**src/rtl/tsp16_pkg.sv**
```systemverilog
// Shared definitions for the writeback stage: datapath defaults, rd field position
// and the pending-write counter type used by the scoreboard.
package tsp16_pkg;

    localparam int DATA_W    = 16;
    localparam int REG_COUNT = 8;
    localparam int RADDR_W   = 3;
    localparam int RD_MSB    = 10;
    localparam int RD_LSB    = 8;

    typedef logic [1:0] pend_t;

    localparam pend_t PEND_MAX = 2'd3;
    localparam pend_t PEND_MIN = 2'd0;

endpackage

```
**src/rtl/wb_scoreboard.sv**
```systemverilog
// Per-register outstanding-write counters (2-bit, saturating) with a sticky
// over/underflow flag; register 0 has no counter and always reads as idle.
module wb_scoreboard
    import tsp16_pkg::pend_t, tsp16_pkg::RADDR_W, tsp16_pkg::PEND_MAX, tsp16_pkg::PEND_MIN;
#(
    parameter int REG_COUNT = tsp16_pkg::REG_COUNT
) (
    input  logic               clk_i,
    input  logic               reset_n_i,
    input  logic               inc_en_i,
    input  logic [RADDR_W-1:0] inc_rd_i,
    input  logic               dec_en_i,
    input  logic [RADDR_W-1:0] dec_rd_i,
    input  logic [RADDR_W-1:0] rs1_addr_i,
    input  logic [RADDR_W-1:0] rs2_addr_i,
    output pend_t              rs1_pend_o,
    output pend_t              rs2_pend_o,
    output logic               sb_error_o
);

    pend_t pend_q [REG_COUNT];
    pend_t pend_d [REG_COUNT];
    logic  err_q;
    logic  err_d;

    always_comb begin
        logic inc;
        logic dec;
        err_d = err_q;
        for (int r = 0; r < REG_COUNT; r++) begin
            pend_d[r] = pend_q[r];
        end
        for (int r = 1; r < REG_COUNT; r++) begin
            inc = inc_en_i && (inc_rd_i == RADDR_W'(r));
            dec = dec_en_i && (dec_rd_i == RADDR_W'(r));
            // A matched issue and retire cancel, even at the saturation limits.
            if (inc && !dec) begin
                if (pend_q[r] == PEND_MAX) begin
                    err_d = 1'b1;
                end else begin
                    pend_d[r] = pend_q[r] + 2'd1;
                end
            end else if (dec && !inc) begin
                if (pend_q[r] == PEND_MIN) begin
                    err_d = 1'b1;
                end else begin
                    pend_d[r] = pend_q[r] - 2'd1;
                end
            end
        end
    end

    always_ff @(posedge clk_i or negedge reset_n_i) begin
        if (!reset_n_i) begin
            for (int r = 0; r < REG_COUNT; r++) begin
                pend_q[r] <= PEND_MIN;
            end
            err_q <= 1'b0;
        end else begin
            for (int r = 0; r < REG_COUNT; r++) begin
                pend_q[r] <= pend_d[r];
            end
            err_q <= err_d;
        end
    end

    assign rs1_pend_o = pend_q[rs1_addr_i];
    assign rs2_pend_o = pend_q[rs2_addr_i];
    assign sb_error_o = err_q;

endmodule

```
**src/rtl/pipeline_writeback.sv**
```systemverilog
// Writeback stage: register file, retire counter and scoreboard-driven busy flags.
// Define WB_BYPASS_EN to forward the completing write to the read ports in the same cycle.
module pipeline_writeback
    import tsp16_pkg::pend_t, tsp16_pkg::RADDR_W, tsp16_pkg::RD_MSB, tsp16_pkg::RD_LSB;
#(
    parameter int DATA_W    = tsp16_pkg::DATA_W,
    parameter int REG_COUNT = tsp16_pkg::REG_COUNT
) (
    input  logic               clk,
    input  logic               reset_n,
    input  logic               memory_done,
    input  logic               memory_is_dependent,
    input  logic [DATA_W-1:0]  memory_result,
    input  logic [15:0]        memory_instr,
    input  logic               issue_valid,
    input  logic               issue_writes,
    input  logic [RADDR_W-1:0] issue_rd,
    input  logic [RADDR_W-1:0] rs1_addr,
    input  logic [RADDR_W-1:0] rs2_addr,
    output logic [DATA_W-1:0]  rs1_data,
    output logic [DATA_W-1:0]  rs2_data,
    output logic               rs1_busy,
    output logic               rs2_busy,
    output logic [15:0]        retire_count,
    output logic               sb_error
);

    logic [RADDR_W-1:0] wb_rd;
    logic               wb_en;
    logic               issue_en;
    logic [DATA_W-1:0]  rf_q [REG_COUNT];
    logic [15:0]        retire_q;
    logic [15:0]        retire_d;
    pend_t              rs1_pend;
    pend_t              rs2_pend;
    logic [DATA_W-1:0]  rs1_stored;
    logic [DATA_W-1:0]  rs2_stored;
    logic               unused_instr_bits;

    assign wb_rd             = memory_instr[RD_MSB:RD_LSB];
    assign unused_instr_bits = ^{memory_instr[15:RD_MSB+1], memory_instr[RD_LSB-1:0]};

    // Gating with reset_n keeps the bypass path quiet while reset is held.
    assign wb_en    = reset_n && memory_done && memory_is_dependent && (wb_rd != '0);
    assign issue_en = issue_valid && issue_writes && (issue_rd != '0);

    always_ff @(posedge clk or negedge reset_n) begin
        if (!reset_n) begin
            for (int r = 0; r < REG_COUNT; r++) begin
                rf_q[r] <= '0;
            end
        end else if (wb_en) begin
            rf_q[wb_rd] <= memory_result;
        end
    end

    assign retire_d = memory_done ? retire_q + 16'd1 : retire_q;

    always_ff @(posedge clk or negedge reset_n) begin
        if (!reset_n) begin
            retire_q <= '0;
        end else begin
            retire_q <= retire_d;
        end
    end

    wb_scoreboard #(
        .REG_COUNT(REG_COUNT)
    ) u_scoreboard (
        .clk_i      (clk),
        .reset_n_i  (reset_n),
        .inc_en_i   (issue_en),
        .inc_rd_i   (issue_rd),
        .dec_en_i   (wb_en),
        .dec_rd_i   (wb_rd),
        .rs1_addr_i (rs1_addr),
        .rs2_addr_i (rs2_addr),
        .rs1_pend_o (rs1_pend),
        .rs2_pend_o (rs2_pend),
        .sb_error_o (sb_error)
    );

    assign rs1_stored = (rs1_addr == '0) ? '0 : rf_q[rs1_addr];
    assign rs2_stored = (rs2_addr == '0) ? '0 : rf_q[rs2_addr];

`ifdef WB_BYPASS_EN
    logic byp1;
    logic byp2;

    assign byp1     = wb_en && (wb_rd == rs1_addr);
    assign byp2     = wb_en && (wb_rd == rs2_addr);
    assign rs1_data = byp1 ? memory_result : rs1_stored;
    assign rs2_data = byp2 ? memory_result : rs2_stored;
    // The last outstanding write landing now clears the hazard this cycle.
    assign rs1_busy = (rs1_pend != '0) && !(byp1 && (rs1_pend == 2'd1));
    assign rs2_busy = (rs2_pend != '0) && !(byp2 && (rs2_pend == 2'd1));
`else
    assign rs1_data = rs1_stored;
    assign rs2_data = rs2_stored;
    assign rs1_busy = (rs1_pend != '0);
    assign rs2_busy = (rs2_pend != '0);
`endif

    assign retire_count = retire_q;

endmodule
```
**config.mk**
```make
export PLATFORM = ihp-sg13g2
export DESIGN_NAME = pipeline_writeback
export DESIGN_NICKNAME = d
export VERILOG_FILES = /design/src/rtl/tsp16_pkg.sv /design/src/rtl/wb_scoreboard.sv /design/src/rtl/pipeline_writeback.sv
export SDC_FILE = /design/constraint.sdc
export NUM_CORES = 1
export LEC_CHECK = 0
export ABC_AREA = 1
export BUFFER_PORTS_ARGS = -buffer_cell sg13g2_buf_4
export CAP_MARGIN = 0
export CORE_MARGIN = 20
export CORE_UTILIZATION = 30
export CTS_CLUSTER_SIZE = 5
export DETAILED_ROUTE_END_ITERATION = 7
export PLACE_DENSITY = 0.5
export SYNTH_ARGS = -nofsm -noshare
export SYNTH_HDL_FRONTEND = slang
export SYNTH_SLANG_ARGS = --single-unit
export TNS_END_PERCENT = 50
```
**constraint.sdc**
```tcl
create_clock -name clk -period 1 [get_ports clk]
set_input_delay 0.05 -clock clk [delete_from_list [all_inputs] [get_ports clk]]
set_output_delay 0.05 -clock clk [all_outputs]
set_load 0.02 [all_outputs]
```
==> results.json, run 1 <==
{
  "status": "finished, violations left",
  "violations": "max-fanout violations, negative setup slack",
  "grt_overflow": 0,
  "io_pins": 98,
  "drv_fanout": 1,
  "antenna_left": 0,
  "grt_pass1_vias": 7785,
  "detail_route.wl_per_cell_um": 30.5,
  "rows": 55,
  "setup_viol": 34,
  "wirelength_um": 36900,
  "crit_type": "flip-flop to output pin",
  "rsz0062_at_grt": "true",
  "fmax_ghz": 0.814,
  "dieArea_um2": 64600,
  "crit_path_top_delay_cell": "dfrbpq_2",
  "wl_metal3_um": 16900,
  "worst_setup_path_start_kind": "flip-flop",
  "crit_chain": "nor2_2, inv_2, nand2_2, o21ai_1, a22oi_1, a22oi_1, buf_4",
  "grt_start_max_net_pins": 17,
  "initial_core_util": 0.309,
  "cts.sinks": 143,
  "slew_headroom": 0.899,
  "clkTransAtPathRegs_ns": 0.02,
  "cts_htree_levels": 5,
  "initialDrtViolationCount": 329,
  "cap_violations": 0,
  "slew_violations": 0,
  "synth.distinct_cells": 28,
  "die_y_um": 254,
  "multi_input_area_um2": 6000,
  "hpwl_um": 27500,
  "routabilityCongestion": 0.488,
  "core_um2": 44500,
  "cp-end-kind": "output pin",
  "cp_max_fo": 3,
  "place_inst": 1088,
  "fillers": 2747,
  "wl_metal2_um": 18900,
  "finClkSkew_ns": 0.00237,
  "cts-root-buf": "buf_8",
  "finalCriticalPeriod_ns": 1.23,
  "crit_path_max_incr_delay_ns": 0.20,
  "yosysSeqAreaShare": 0.509,
  "diodes": 0,
  "gr-usage-all-layers": 0.0754,
  "grt_pass1_wl_um": 56100,
  "drt_first_pass_iters": 5,
  "critPathTopFamily": "compound AO/OA/AOI/OAI gates",
  "finalCritPeriodShare": 1.23,
  "final_core_util": 0.425,
  "drc": 0,
  "ir_worst_vdd_v": 0.0150,
  "p_leak_nw": 1740,
  "area_growth_pct": 37.3,
  "cp.required_ns": 0.95,
  "via_count": 7449,
  "synthFlopType": "dfrbpq_1",
  "place.port_buffers": 84,
  "crit_top_cell": "a22oi_1",
  "avgSynthCellArea_um2": 15.5,
  "regArea_um2": 7110,
  "drive_above_1_share": 0.268,
  "cts_tree": "done",
  "synth-seq-cells": 143,
  "min_path_type": "primary input to flip-flop",
  "worst_slew_pin_slew_ns": 0.253,
  "syn_inst": 888,
  "final_cells": 1212,
  "netlist_area_um2": 13800,
  "yosysWarnings": 1,
  "power.total_mw": 20.5,
  "wl_metal4_um": 1090,
  "clk_path_buf_depth": 3,
  "final_nets": 1246,
  "finalHoldViolCount": 0,
  "numCtsBuffers": 49,
  "fin_ws_ns": -0.228,
  "cp.buffers_inverters": 2,
  "syn_nets": 935,
  "antenna_found_initial": 0,
  "powerDensity_nw_per_um2": 1080,
  "via_per_inst": 6.15,
  "die_w_um": 254,
  "clkLatencyLatePin_ns": 0.37,
  "critPathArrivalTime_ns": 1.18,
  "num_tap_cells": 0
}
## cell usage in the layout (no fill, tap or decap), drive strengths merged
cell,count
mux2,15
nand3,25
nor4,2
nor2b,21
nand2,144
buf,353
inv,75
dlygate4sd3,17
nor3,13
xor2,5
o21ai,134
xnor2,13
nand4,4
a221oi,19
a22oi,73
a21oi,35
nor2,59
nand2b,33
and3,1
dfrbpq,143
a21o,28
## cells in the mapped netlist, types with 3 or more instances
| library cell | instances | area share |
|---|---|---|
| dfrbpq_1 | 143 | 0.51 |
| nand2_1 | 142 | 0.075 |
| o21ai_1 | 134 | 0.088 |
| a22oi_1 | 73 | 0.058 |
| inv_1 | 56 | 0.022 |
| nor2_1 | 56 | 0.030 |
| buf_1 | 39 | 0.021 |
| a21oi_1 | 35 | 0.023 |
| nand2b_1 | 33 | 0.022 |
| a21o_1 | 28 | 0.026 |
| nand3_1 | 25 | 0.016 |
| nor2b_1 | 20 | 0.013 |
| a221oi_1 | 19 | 0.020 |
| buf_2 | 16 | 0.011 |
| mux2_1 | 15 | 0.020 |
| xnor2_1 | 13 | 0.014 |
| nor3_1 | 12 | 0.0079 |
| buf_4 | 5 | 0.0053 |
| xor2_1 | 5 | 0.0053 |
| inv_2 | 4 | 0.0021 |
| nand4_1 | 4 | 0.0032 |
| nor2_2 | 3 | 0.0024 |
## flip-flops by register name (all words and copies together) (netlist names)
name                     flops
rf_q                       112
u_scoreboard.pend_q         14
retire_count                16
u_scoreboard.sb_error_o      1
## cells by family (layout without fill, tap and decap cells)
logic type,Yosys count,count (layout),synth area share
AOI/OAI and AO/OA,289,289,0.215
buffers and inverters,121,445,0.0623
DFF,143,143,0.509
muxes,15,15,0.0198
and+or+nand+nor,302,302,0.175
xor gates and xnor gates,18,18,0.0190
## metal layers
metal | GRT usage | vias to the layer above | part of all wire
Metal1 | - | 3826 | -
Metal2 | 0.178 | 3438 | 0.51
Metal3 | 0.127 | 179 | 0.46
Metal4 | 0.00140 | 6 | 0.029
Metal5 | 0 | - | 0.00079
## worst reg2reg max path, delay by kind of cell, from the launching register on
family	cells	stage delay, ns
flops	1	0.18
simple gates	7	0.70
## report_power, final
group,switching [mW],total (mW),internal [mW]
Sequential,0.631,10.2,9.53
Clock,2.14,6.93,4.79
Combinational,1.72,3.41,1.69
## metrics by stage
stage	setup TNS (ns)	hold slack (ns)	worst slack, ns	area, um2
final	-2.84	0.0443	-0.228	18900
after global routing	-6.19	0.0373	-0.330	18900
after CTS	-4.06	0.0278	-0.242	18700
after detailed placement	-9.33	0.275	-0.205	16500
after global placement	-7.67	0.271	-0.136	16500
after floorplan	0	0.147	0.00231	13800
## final timing paths
| kind | endpoint | cells past startpoint | start | slack, ns |
|---|---|---|---|---|
| worst min-delay path | retire_count[2] | 5 | memory_done | 0.04 |
| worst max register to register | retire_count[15] | 7 | retire_count[5] | 0 |
| max in group asynchronous | rf_q[110] | 5 | reset_n | 0.33 |
| worst max-delay path | rs2_busy | 7 | u_scoreboard.pend_q[1] | -0.23 |
| min in group asynchronous | rf_q[94] | 3 | reset_n | 0.06 |
| worst min register to register | rf_q[8] | 2 | rf_q[8] | 0.29 |
## final cells by class
class,instances,area share
timing repair buffer,321,0.204
sequential,143,0.376
inverter,60,0.0182
multi-input combinational,624,0.317
clock buffer,49,0.0795
clock inverter,15,0.00432
## repair_timing
item / 4_1_cts / 5_1_grt
hold endpoints to repair: 104 / 0
endpoints found under the setup margin: 40 / 41
setup buffers: 31 / 12
pin swaps: 41 / 33
resized for setup: 67 / 33
hold buffers: 17 / 0
(Power assumes the default switching activity.)
==> run 2: changes to the inputs <==
CORE_ASPECT_RATIO = 0.7   (was unset)
MAX_ROUTING_LAYER = Metal4   (was unset)
==> results.json, run 2 (synthesis results as in run 1) <==
{
  "status": "finished, violations left",
  "violations": "max-fanout violations, negative setup slack",
  "numCtsBuffers": 49,
  "worst_slew_pin_slew_ns": 0.268,
  "detail_route.wl_per_cell_um": 30.2,
  "drive_above_1_share": 0.282,
  "p_leak_nw": 1730,
  "antenna_found_initial": 0,
  "drc": 0,
  "hold_slack_ns": 0.0485,
  "fillers": 2773,
  "wirelength_um": 36600,
  "critPathArrivalTime_ns": 1.11,
  "grt_overflow": 0,
  "rows": 46,
  "core_um2": 44500,
  "cp.required_ns": 0.95,
  "cts_htree_levels": 5,
  "final_cells": 1211,
  "place.port_buffers": 84,
  "slew_violations": 0,
  "powerDensity_nw_per_um2": 1090,
  "fin_ws_ns": -0.163,
  "wl_metal4_um": 875,
  "finClkSkew_ns": 0.00532,
  "min_path_type": "primary input to flip-flop",
  "dieArea_um2": 64900,
  "fin_area_um2": 18900,
  "area_growth_pct": 37.4,
  "num_tap_cells": 0,
  "drt_first_pass_iters": 5,
  "slew_headroom": 0.893,
  "setup_viol": 35,
  "place_inst": 1080,
  "cts.sinks": 143,
  "clk_path_buf_depth": 3,
  "via_per_inst": 6.11,
  "mostFrequentLayoutCell": "nand2_1",
  "via_count": 7401,
  "cts_tree": "done",
  "clkTransAtPathRegs_ns": 0.03,
  "wl_metal3_um": 18500,
  "gr-usage-all-layers": 0.103,
  "grt_start_max_net_pins": 17,
  "fmax_ghz": 0.860,
  "cap_violations": 0,
  "routabilityCongestion": 0.615,
  "wl_metal2_um": 17200,
  "r2r.worst_path.cells": 6,
  "finalHoldViolCount": 0,
  "largest-register": "rf_q",
  "finalCritPeriodShare": 1.16,
  "largest_register_ffs": 112,
  "final_cell_mix": "nand2_1 (135), o21ai_1 (134), buf_1 (119), buf_4 (110), dfrbpq_1 (78)",
  "drv_fanout": 1,
  "setup_tns_ns": -2.86,
  "rsz0062_at_grt": "true",
  "cts-root-buf": "buf_8",
  "ir_worst_vdd_v": 0.0263,
  "clkLatencyLatePin_ns": 0.38,
  "crit_type": "flip-flop to output pin",
  "diodes": 0,
  "cp-end-kind": "output pin",
  "io_pins": 98,
  "power.total_mw": 20.6,
  "grt_pass1_vias": 7989,
  "worst_setup_path_start_kind": "flip-flop",
  "finalCriticalPeriod_ns": 1.16,
  "cp_max_fo": 2,
  "hpwl_um": 27300,
  "final_core_util": 0.425,
  "grt_pass1_wl_um": 56000,
  "die_w_um": 296,
  "initialDrtViolationCount": 337,
  "initial_core_util": 0.310,
  "placed_area_um2": 16400,
  "die_y_um": 219,
  "min_path_cells": 5,
  "dp_slack_ns": -0.0572,
  "antenna_left": 0,
  "final_nets": 1245
}
## run 2: cell count changes in the layout (fill, tap and decap cells not counted), moves of 5 or more
cell / previous run / this run
buf_1: 129 / 119
buf_4: 103 / 110
buf_2: 39 / 45
buf_8: 65 / 59
dfrbpq_1: 83 / 78
dfrbpq_2: 60 / 65
## run 2: power breakdown
group / switching [mW] / internal (mW) / total, mW
sequential: 0.633 / 9.55 / 10.2
clock: 2.14 / 4.79 / 6.93
combinational: 1.75 / 1.74 / 3.49
total: 4.53 / 16.1 / 20.6
## run 2: timing repair
item / 4_1_cts / 5_1_grt
resized for setup: 64 / 43
hold endpoints to repair: 112 / 0
setup buffers: 37 / 11
cloned: 0 / 0
endpoints found under the setup margin: 40 / 43
hold buffers: 19 / 0
pin swaps: 44 / 42
## run 2: layer usage
| layer | share of wire | up-vias | global-route usage |
|---|---|---|---|
| Metal1 | - | 3820 | - |
| Metal2 | 0.47 | 3473 | 0.163 |
| Metal3 | 0.51 | 108 | 0.138 |
| Metal4 | 0.024 | 0 | 0 |
| Metal5 | 0 | - | - |
## run 2: cell type report
| class | instances | area [um2] | area share |
|---|---|---|---|
| clock inverters | 15 | 81.6 | 0.00432 |
| flip-flops and latches | 143 | 7120 | 0.377 |
| multi-input cells | 624 | 6030 | 0.319 |
| clock buffers | 49 | 1500 | 0.0795 |
| inverters | 60 | 343 | 0.0181 |
| repair buffers | 320 | 3840 | 0.203 |
## run 2: worst paths after layout
check | start | to | slack, ns
setup / recovery | u_scoreboard.pend_q[1] | rs2_busy | -0.16
hold / removal | issue_rd[1] | u_scoreboard.pend_q[13] | 0.05
setup reg to reg | retire_count[6] | retire_count[13] | -0.02
hold reg to reg | retire_count[11] | retire_count[11] | 0.30
max in group asynchronous | reset_n | rf_q[23] | 0.34
min in group asynchronous | reset_n | u_scoreboard.pend_q[12] | 0.07
## run 2: worst max-delay path, stage by stage (launching register included)
cell	delay [ns]
dfrbpq_2	0.18
nor2_2	0.04
inv_2	0.05
nand2_2	0.04
o21ai_1	0.04
a22oi_1	0.07
a22oi_1	0.16
buf_4	0.16
==> run 3: changes to the inputs <==
BUFFER_PORTS_ARGS = unset   (was -buffer_cell sg13g2_buf_4)
DONT_BUFFER_PORTS = 1   (was unset)
PLACE_DENSITY = 0.47   (was 0.5)
==> results.json, run 3 (synthesis results as in run 1) <==
{
  "core_um2": 44500,
  "cp.buffers_inverters": 2,
  "worst_setup_path_start_kind": "flip-flop",
  "antenna_found_initial": 0,
  "rsz0062_at_grt": "true",
  "mostFrequentLayoutCell": "nand2_1",
  "dieArea_um2": 64900,
  "slew_headroom": 0.815,
  "cts.sinks": 143,
  "drc": 0,
  "clkTransAtPathRegs_ns": 0.02,
  "rows": 46,
  "ir_worst_vdd_v": 0.0192,
  "cap_violations": 0,
  "powerDensity_nw_per_um2": 1130,
  "area_growth_pct": 29.8,
  "wl_metal2_um": 17500,
  "cp.required_ns": 0.95,
  "diodes": 0,
  "crit_top_cell": "a22oi_1",
  "crit_path_max_incr_delay_ns": 0.19,
  "wl_metal3_um": 18200,
  "status": "finished, violations left",
  "via_per_inst": 6.20,
  "hpwl_um": 25300,
  "dp_slack_ns": -0.205,
  "final_cell_mix": "nand2_1 (137), o21ai_1 (134), buf_1 (128), dfrbpq_2 (77), a22oi_1 (73)",
  "crit_path_top_delay_cell": "dfrbpq_2",
  "placed_area_um2": 15200,
  "grt_pass1_vias": 7412,
  "worstReg2RegStart": "retire_count[3]",
  "fin_area_um2": 17900,
  "place.port_buffers": 0,
  "cp_max_fo": 3,
  "detail_route.wl_per_cell_um": 31.6,
  "largest_register_ffs": 112,
  "crit_type": "flip-flop to output pin",
  "num_tap_cells": 0,
  "grt_pass1_wl_um": 53200,
  "critPathArrivalTime_ns": 1.13,
  "initial_core_util": 0.310,
  "io_pins": 98,
  "crit_start": "u_scoreboard.pend_q[0]",
  "p_leak_nw": 1790,
  "via_count": 7105,
  "min_path_type": "primary input to async pin",
  "die_y_um": 219,
  "die_w_um": 296,
  "grt_start_max_net_pins": 145,
  "finalCritPeriodShare": 1.18,
  "finalCriticalPeriod_ns": 1.18,
  "fin_ws_ns": -0.181,
  "setup_viol": 36,
  "fmax_ghz": 0.846,
  "setup_tns_ns": -2.76,
  "crit_chain": "nor2_2, inv_2, nand2_2, o21ai_1, a22oi_1, a22oi_1, buf_8",
  "routabilityCongestion": 0.617,
  "finClkSkew_ns": 0.00689,
  "drive_above_1_share": 0.243,
  "gr-usage-all-layers": 0.0997,
  "wirelength_um": 36200,
  "grt_overflow": 0,
  "clk_path_buf_depth": 3,
  "fillers": 2781,
  "finalHoldViolCount": 58,
  "drt_first_pass_iters": 4,
  "wl_metal4_um": 493,
  "final_nets": 1180,
  "cts_htree_levels": 5,
  "clkLatencyLatePin_ns": 0.38,
  "slew_violations": 0,
  "worst_slew_pin_slew_ns": 0.465,
  "violations": "negative hold slack, max-fanout violations, negative setup slack",
  "cts-root-buf": "buf_8",
  "largest-register": "rf_q",
  "numCtsBuffers": 49,
  "antenna_left": 0,
  "drv_fanout": 2,
  "hold_slack_ns": -0.186,
  "initialDrtViolationCount": 310,
  "cts_tree": "done",
  "critPathTopFamily": "compound AO/OA/AOI/OAI gates",
  "cp-end-kind": "output pin"
}
==> run 3: metrics by stage <==
| stage | power, mW | utilization | std cells |
|---|---|---|---|
| floorplan | 11.7 | - | 888 |
| global placement | 12.7 | 0.341 | 1001 |
| global route | 21.0 | 0.402 | 1146 |
| CTS | 20.0 | 0.394 | 1119 |
| detailed placement | 12.7 | 0.341 | 1001 |
| finish | 20.2 | 0.402 | 1146 |
==> run 3: worst reg2reg max path: stages, from the launching register on <==
cell and delay, ns:
dfrbpq_2 0.19, nand2_2 0.06, nor2_2 0.08, nand4_1 0.17, nor3_2 0.20, nand4_1 0.17, nand2_1 0.06
==> run 3: final timing paths <==
path / end / slack [ns] / cells after the start
setup reg to reg: retire_count[15] / -0.06 / 6
hold / removal: rf_q[82] / -0.19 / 0
hold reg to reg: rf_q[26] / 0.29 / 2
min in group clk: rf_q[77] / 0.03 / 5
setup / recovery: rs2_busy / -0.18 / 7
max in group asynchronous: retire_count[12] / 0.38 / 1
==> run 3: cell type report <==
| cell class | instances | area [um2] | area share |
|---|---|---|---|
| repair buffers | 255 | 2770 | 0.155 |
| inverters | 60 | 343 | 0.0192 |
| flip-flops and latches | 143 | 7150 | 0.400 |
| clock buffers | 49 | 1500 | 0.0842 |
| multi-input cells | 624 | 6030 | 0.338 |
| clock inverters | 15 | 81.6 | 0.00457 |
==> run 3: power breakdown <==
| group | switching (mW) | internal, mW |
|---|---|---|
| Clock | 2.16 | 4.79 |
| Combinational | 1.61 | 1.50 |
| Sequential | 0.606 | 9.57 |
==> run 3: per-layer routing <==
| metal | vias to the layer above | track usage | part of all wire |
|---|---|---|---|
| Metal1 | 3686 | - | - |
| Metal2 | 3324 | 0.155 | 0.48 |
| Metal3 | 95 | 0.134 | 0.50 |
| Metal4 | 0 | 0 | 0.014 |
| Metal5 | - | - | 0 |
==> run 3: repair_timing <==
item                                    CTS  global route
setup buffers                            32            27
pin swaps                                54            55
endpoints found under the setup margin   38            82
hold buffers                             22             1
gates resized for setup                  69            52
endpoints found under the hold margin   215            17
